$ cat src/rtl/ecc_ram_zeroize_pkg.sv
// rtl/ecc_ram_zeroize_pkg.sv - shared types and helpers for the ECC RAM zeroize sequencer
package ecc_ram_zeroize_pkg;

  typedef enum logic [1:0] {
    IDLE  = 2'd0,
    CLEAR = 2'd1,
    DONE  = 2'd2
  } state_e;

  // One sweep cycle clears an even/odd address pair.
  function automatic int unsigned sweep_len(input int unsigned addr_width);
    return 32'd1 << (addr_width - 1);
  endfunction

endpackage

$ cat src/rtl/ecc_ram_zeroize_seq.sv
// rtl/ecc_ram_zeroize_seq.sv - zeroize sweep controller muxed in front of the ECC TDP data RAM
module ecc_ram_zeroize_seq
  import ecc_ram_zeroize_pkg::*;
#(
  parameter int ADDR_WIDTH = 10,
  parameter int DATA_WIDTH = 32
) (
  input  logic                  clk,
  input  logic                  rst,
  input  logic                  zeroize,
  input  logic                  cli_ena,
  input  logic                  cli_wea,
  input  logic [ADDR_WIDTH-1:0] cli_addra,
  input  logic [DATA_WIDTH-1:0] cli_dina,
  input  logic                  cli_enb,
  input  logic                  cli_web,
  input  logic [ADDR_WIDTH-1:0] cli_addrb,
  input  logic [DATA_WIDTH-1:0] cli_dinb,
  output logic                  ram_ena,
  output logic                  ram_wea,
  output logic [ADDR_WIDTH-1:0] ram_addra,
  output logic [DATA_WIDTH-1:0] ram_dina,
  output logic                  ram_enb,
  output logic                  ram_web,
  output logic [ADDR_WIDTH-1:0] ram_addrb,
  output logic [DATA_WIDTH-1:0] ram_dinb,
  output logic                  busy,
  output logic                  done
);

  localparam int CW = ADDR_WIDTH - 1;
  localparam logic [CW-1:0] CNT_LAST = CW'(sweep_len(ADDR_WIDTH) - 1);

  state_e        state_q, state_d;
  logic [CW-1:0] cnt_q, cnt_d;

  always_ff @(posedge clk or posedge rst) begin
    if (rst) begin
      state_q <= IDLE;
      cnt_q   <= '0;
    end else begin
      state_q <= state_d;
      cnt_q   <= cnt_d;
    end
  end

  always_comb begin
    state_d   = state_q;
    cnt_d     = cnt_q;
    ram_ena   = 1'b0;
    ram_wea   = 1'b0;
    ram_addra = '0;
    ram_dina  = '0;
    ram_enb   = 1'b0;
    ram_web   = 1'b0;
    ram_addrb = '0;
    ram_dinb  = '0;
    busy      = 1'b0;
    done      = 1'b0;

    case (state_q)
      IDLE: begin
        ram_ena   = cli_ena;
        ram_wea   = cli_wea;
        ram_addra = cli_addra;
        ram_dina  = cli_dina;
        ram_enb   = cli_enb;
        ram_web   = cli_web;
        ram_addrb = cli_addrb;
        ram_dinb  = cli_dinb;
      end
      CLEAR: begin
        // Port A takes the even word, port B the odd word of each pair.
        ram_ena   = 1'b1;
        ram_wea   = 1'b1;
        ram_addra = {cnt_q, 1'b0};
        ram_enb   = 1'b1;
        ram_web   = 1'b1;
        ram_addrb = {cnt_q, 1'b1};
        busy      = 1'b1;
        cnt_d     = cnt_q + CW'(1);
        if (cnt_q == CNT_LAST) begin
          state_d = DONE;
        end
      end
      DONE: begin
        busy    = 1'b1;
        done    = 1'b1;
        cnt_d   = '0;
        state_d = IDLE;
      end
      default: begin
        state_d = IDLE;
        cnt_d   = '0;
      end
    endcase

    // A fresh request always (re)starts the sweep from the bottom.
    if (zeroize) begin
      state_d = CLEAR;
      cnt_d   = '0;
    end
  end

endmodule

$ cat config.mk
export PLATFORM = ihp-sg13g2
export DESIGN_NAME = ecc_ram_zeroize_seq
export DESIGN_NICKNAME = d
export VERILOG_FILES = /design/src/rtl/ecc_ram_zeroize_pkg.sv /design/src/rtl/ecc_ram_zeroize_seq.sv
export SDC_FILE = /design/constraint.sdc
export NUM_CORES = 1
export LEC_CHECK = 0
export BUFFER_PORTS_ARGS = -buffer_cell sg13g2_buf_1
export CORE_UTILIZATION = 34
export DETAILED_ROUTE_END_ITERATION = 7
export GPL_TIMING_DRIVEN = 1
export PLACE_DENSITY = 0.84
export SKIP_LAST_GASP = 1
export SYNTH_ARGS = -nofsm -noshare
export SYNTH_HDL_FRONTEND = slang
export SYNTH_SLANG_ARGS = --single-unit
export TNS_END_PERCENT = 1
$ cat constraint.sdc
create_clock -name clk -period 1.09 [get_ports clk]
set_input_delay 0.109 -clock clk [delete_from_list [all_inputs] [get_ports clk]]
set_output_delay 0.109 -clock clk [all_outputs]
set_load 0.01 [all_outputs]
==> out/results.ini, run 1 <==
[worst_hold_path]
hp-class = in2reg
holdPathEnd = state_q[0]
whs_path_depth = 3
holdCritStartpoint = zeroize

[sta]
fin_ws_ps = 30.3
relSlewSlack_pct = 91.2
worstMarginPinSlew_ps = 220
hold_viol_final = 0
rsz0062_at_grt = true
drv_fanout = 0
finalSetupTns_ps = 0
slew_viol_final = 0
finalClockSkew_ps = 5.43
holdWs_ps = 138
clock.fmax_mhz = 944
setup_viol = 0
fin_crit_sh_pct = 97.2
period_minus_slack_ps = 1060

[route]
dr_wl_metal4_um = 71
num_vias = 1787
wl_per_cell_um = 23.7
wl_um = 9210
metal3_wirelength_um = 4460
wirelength_metal2_um = 4670
drtIter0Drc = 59
drc_errors = 0
vias_per_cell = 4.59
firstDrtPassIters = 4
ant_nets = 0

[final_layout]
fin_util_pct = 60.7
fin_nets = 481
synthToLayoutAreaGrowth_pct = 69.2
n_antenna_cell = 0
drive_gt1_share_pct = 4.37
instances_no_fill = 389

[synthesis]
synth_comb_area_leader = simple AND/OR/NAND/NOR gates
synth_nets = 282
ys_types = 21
synth-simple-area-share_pct = 53.1
synth_compound_area_share_pct = 9.71
synth-seq-cells = 11
synth-xor-area-share_pct = 3.38
synthCells = 191
synth.avg_cell_area_um2 = 11.2
ys_warn_count = 1
synth.area.mux_share_pct = 2.53
synth.yosys.seq_area_share_pct = 25.1
synth_area_um2 = 2150

[die]
die_y_um = 114
die_w_um = 114
tap_cells = 0
core_area_um2 = 5990
row_count = 20
die_area_um2 = 13100
initial_utilization_pct = 35.9
pin_count = 181

[clocking]
hold_buffers = 0
clk_pin_slew_worst_paths_ps = 40
htreeDepth = 1
numCtsBuffers = 3
root_buffer = buf_4
post-cts-setup-buffer-count = 0
ctsLongestPathBuffers = 2
clkSinkCount = 11
cts_tree = done
clk_latency_ps = 170

[job]
maxCapViolCount = 0

[power]
p_leak_nw = 160
ir_worst_vdd_mv = 3.97
power_density_nw_per_um2 = 238

[setup_path]
crit_path_end_kind = primary output
start_kind = register
reg2reg_from = cnt_q[1]
arrival_ps = 950
cp_max_fo = 8
critPathKind = reg2out
reg2reg_depth = 3
worst_r2r_endpoint = cnt_q[7]
r2r_slack_ps = 80
required_ps = 980

[global_route]
grt_pass1_wl_um = 12700
grt_antenna_before_repair = 0
grt_util_all_layers_pct = 8.79
first_global_vias = 1712
grt-ovfl-total = 0
grt_max_degree = 9

[outcome]
outcome = finished, final reports clean

[place]
placed_cells = 385
dp.final_hpwl_um = 8510
portBuffers = 180
gp_congestion = 0.546
dp_slack_ps = 115

[registers in the layout, summed over array words and instances (netlist names)]
signal and flops:
state_q 2, cnt_q 9
[kinds of logic after synthesis]
kind of cell	count (synthesis)
xor gates and xnor gates	5
DFF	11
and+or+nand+nor	130
buffers and inverters	19
muxes	3
AOI/OAI and AO/OA	23
[synthesized netlist by cell type, drive strengths merged]
library cell	instances	area (um2)
xnor2	2	29.0
o21ai	3	27.2
or3	2	27.2
nand3	1	9.07
dfrbpq	11	539
buf	15	111
nor2b	1	9.07
xor2	3	43.5
nor2	20	145
nor3	4	36.3
nand2	10	72.6
nand4	3	32.7
and2	68	617
inv	4	21.8
nand2b	19	172
or2	1	9.07
mux2	3	54.4
a21oi	20	181
nor4	1	10.9
[cells in the final DEF, fill, tap and decap left out]
master | netlist | layout
buf_1 | 14 | 198
and2_1 | 68 | 68
a21oi_1 | 20 | 20
nor2_1 | 20 | 19
nand2b_1 | 19 | 19
nand2_1 | 10 | 10
dfrbpq_1 | 11 | 10
buf_2 | 1 | 10
inv_1 | 4 | 5
nor3_1 | 4 | 4
buf_4 | 0 | 4
nand4_1 | 3 | 3
o21ai_1 | 3 | 3
mux2_1 | 3 | 3
xor2_1 | 3 | 3
xnor2_1 | 2 | 2
or3_2 | 1 | 1
or2_1 | 1 | 1
or3_1 | 1 | 1
nor2_2 | 0 | 1
nor2b_1 | 1 | 1
nor4_1 | 1 | 1
nand3_1 | 1 | 1
dfrbpq_2 | 0 | 1
[area by class of cell]
type                       count  area (um2)
sequential                    11         541
clock buffer                   3        43.5
timing repair buffer         209        1540
fill                         374        2350
multi-input combinational    161        1480
inverter                       4        21.8
clock inverter                 1        5.44
[where the power goes]
group          switching (mW)  internal (mW)
sequential            0.00753          0.550
combinational          0.0529         0.0668
clock                  0.0831          0.104
total                   0.143          0.721
[metal layers]
metal   track usage (%)  share of wire [%]
Metal5                0                  0
Metal4                0               0.77
Metal3             13.6                 48
Metal2             22.6                 51
[worst max-delay path, stage by stage (launching register included)]
cell and delay (ps):
dfrbpq_2 200, buf_4 100, buf_2 100, buf_2 100
nand2b_1 90, a21oi_1 90, buf_1 110
[worst max path at each step]
stage	from	endpoint	slack, ps	cells after the start
after global routing	state_q[0]	ram_dinb[29]	-40	5
after CTS	state_q[0]	ram_dinb[10]	20	5
after global placement	cnt_q[1]	cnt_q[6]	130	4
final	state_q[0]	ram_addrb[3]	30	6
after floorplan	cnt_q[1]	cnt_q[6]	170	3
after detailed placement	state_q[0]	ram_dinb[29]	110	5
[per-stage QoR]
step / cell area [um2] / total power [mW]
after floorplan: 2150 / 0.593
after global placement: 3560 / 0.680
after CTS: 3630 / 0.869
final: 3630 / 0.864
after detailed placement: 3560 / 0.683
after global routing: 3630 / 0.895
[timing repair]
item / CTS / global route
pin swaps: 0 / 0
endpoints found under the setup margin: 49 / 52
resized for setup: 5 / 4
Note: power is estimated with default switching activity, not from simulation.
==> inputs of run 2 (changes only) <==
--- a/config.mk
+++ b/config.mk
@@ -6,10 +6,12 @@
 export NUM_CORES = 1
 export LEC_CHECK = 0
 export BUFFER_PORTS_ARGS = -buffer_cell sg13g2_buf_1
-export CORE_UTILIZATION = 34
+export CORE_UTILIZATION = 35
+export CTS_BUF_LIST = sg13g2_buf_8
 export DETAILED_ROUTE_END_ITERATION = 7
 export GPL_TIMING_DRIVEN = 1
-export PLACE_DENSITY = 0.84
+export MAX_ROUTING_LAYER = Metal4
+export PLACE_DENSITY = 0.87
 export SKIP_LAST_GASP = 1
 export SYNTH_ARGS = -nofsm -noshare
 export SYNTH_HDL_FRONTEND = slang
==> run 2 against run 1 <==
Die area fell by 2.0%; setup slack improved by 55 ps; combinational power about the same; maximum frequency rose by 5.5%; final area increased by 1.0%; cell count fell by 0.51%; largest cell class unchanged.
==> out/results.ini, run 2 (synthesis gave the netlist of run 1 again) <==
[outcome]
outcome = finished, final reports clean

[setup_path]
r2r_slack_ps = 110  ; +30 ps
start_kind = register
arrival_ps = 900  ; -50 ps
crit_path_end_kind = primary output
reg2reg_from = cnt_q[1]
reg2reg_depth = 3  ; unchanged
cp_max_fo = 8  ; unchanged
worst_r2r_endpoint = cnt_q[6]
required_ps = 980  ; about the same
critPathKind = reg2out

[final_layout]
fin_nets = 479  ; -0.42%
stdcell_area_um2 = 3670  ; +1.0%
final_common_cell = buf_1
largest_reg_flops = 9  ; unchanged
n_antenna_cell = 0  ; unchanged
final_cell_mix = buf_1 (195), and2_1 (68), a21oi_1 (20)
reg_top3 = cnt_q x9, state_q x2
fin_util_pct = 62.5  ; +1.8 points
top_register = cnt_q
drive_gt1_share_pct = 4.65  ; +0.28 points
synthToLayoutAreaGrowth_pct = 70.9

[clocking]
clk_latency_ps = 120  ; -50 ps
htreeDepth = 1  ; unchanged
post-cts-setup-buffer-count = 0  ; unchanged
clk_pin_slew_worst_paths_ps = 30  ; about the same
cts_tree = done
ctsLongestPathBuffers = 2  ; unchanged
clkSinkCount = 11  ; unchanged
numCtsBuffers = 3  ; unchanged
hold_buffers = 0  ; unchanged
root_buffer = buf_8

[worst_hold_path]
holdPathEnd = state_q[0]
holdCritStartpoint = zeroize
hp-class = in2reg
whs_path_depth = 3  ; unchanged

[sta]
fin_crit_sh_pct = 92.2  ; -5.0 points
relSlewSlack_pct = 90.2  ; -0.99 points
finalSetupTns_ps = 0  ; unchanged
drv_fanout = 0  ; unchanged
slew_viol_final = 0  ; unchanged
period_minus_slack_ps = 1000  ; -55.0 ps
rsz0062_at_grt = true
setup_viol = 0  ; unchanged
clock.fmax_mhz = 995  ; +5.5%
hold_viol_final = 0  ; unchanged
finalClockSkew_ps = 0.815  ; -4.62 ps
worstMarginPinSlew_ps = 245  ; +24.7 ps

[route]
drtIter0Drc = 114  ; +93%
ant_nets = 0  ; unchanged
vias_per_cell = 4.69  ; +2.1%
firstDrtPassIters = 4  ; unchanged
num_vias = 1816  ; +1.6%
wl_per_cell_um = 23.2  ; -2.0%
wl_um = 8980  ; -2.5%
drc_errors = 0  ; unchanged

[die]
die_y_um = 113  ; -1.0%
tap_cells = 0  ; unchanged
die_area_um2 = 12800  ; -2.0%
pin_count = 181  ; unchanged
die_w_um = 113  ; -1.0%
row_count = 20  ; unchanged
core_area_um2 = 5880  ; -1.8%
initial_utilization_pct = 36.5  ; +0.66 points

[place]
dp.final_hpwl_um = 8310  ; -2.3%
place_area_um2 = 3560  ; -0.15%
portBuffers = 180  ; unchanged
gp_congestion = 0.667  ; +22%

[global_route]
grt_pass1_wl_um = 12800  ; +0.68%
grt_max_degree = 9  ; unchanged
grt-ovfl-total = 0  ; unchanged
first_global_vias = 1811  ; +5.8%
grt_antenna_before_repair = 0  ; unchanged
grt_util_all_layers_pct = 12.5  ; +3.7 points

[power]
ir_worst_vdd_mv = 1.55  ; -61%
total_power_mw = 0.978  ; +13%
p_leak_nw = 154  ; -3.6%
power_density_nw_per_um2 = 266  ; +12%

[job]
maxCapViolCount = 0  ; unchanged

[run 2: cell types whose count changed in the layout (fill, tap and decap cells not counted), sizes merged]
cell / before / now
buf: 212 / 210
[run 2: critical path: stages, from the launching register on]
cell	delay (ps)
dfrbpq_1	190
buf_1	130
buf_1	150
buf_2	150
a21oi_1	50
buf_1	100
[run 2: per-layer routing]
layer	share of wire [%]	GRT usage [%]	wire [um]	up-vias
Metal2	55	23.3	4930	788
Metal1	-	-	-	1002
Metal4	1.4	0	123	0
Metal5	0	-	0	-
Metal3	44	13.9	3920	26
[run 2: timing repair]
action / in CTS / in global routing
gates resized for setup: 3 / 11
setup endpoints to repair: 38 / 62
cloned: 0 / 0
[run 2: how the worst max path moves through the flow]
stage                          start      endpoint  cells after the start
after detailed placement  state_q[0]   ram_dinb[6]                      5
after CTS                 state_q[0]          busy                      5
after global placement      cnt_q[1]      cnt_q[8]                      3
after global routing        cnt_q[1]      cnt_q[6]                      3
after floorplan             cnt_q[1]      cnt_q[6]                      3
final                     state_q[1]  ram_addra[5]                      5
[run 2: layout make-up]
type | instances | area, um2
clock buffer | 3 | 70.8
clock inverter | 1 | 5.44
fill | 349 | 2210
inverter | 4 | 21.8
multi-input combinational | 161 | 1480
sequential | 11 | 541
timing repair buffer | 207 | 1550
[run 2: report_power, final]
part           switching, mW  internal [mW]  total [mW]
Sequential           0.00743          0.552       0.560
Clock                 0.0941          0.205       0.299
Combinational         0.0524         0.0664       0.119
[run 2: per-stage QoR]
stage | instances | hold WS (ps) | setup slack [ps]
2_1_floorplan | 191 | 202 | 172
3_3_place_gp | 383 | 306 | 100
3_5_place_dp | 383 | 321 | 77.2
4_1_cts | 387 | 190 | -16.6
5_1_grt | 387 | 197 | -16.8
6_report | 387 | 190 | 85.3
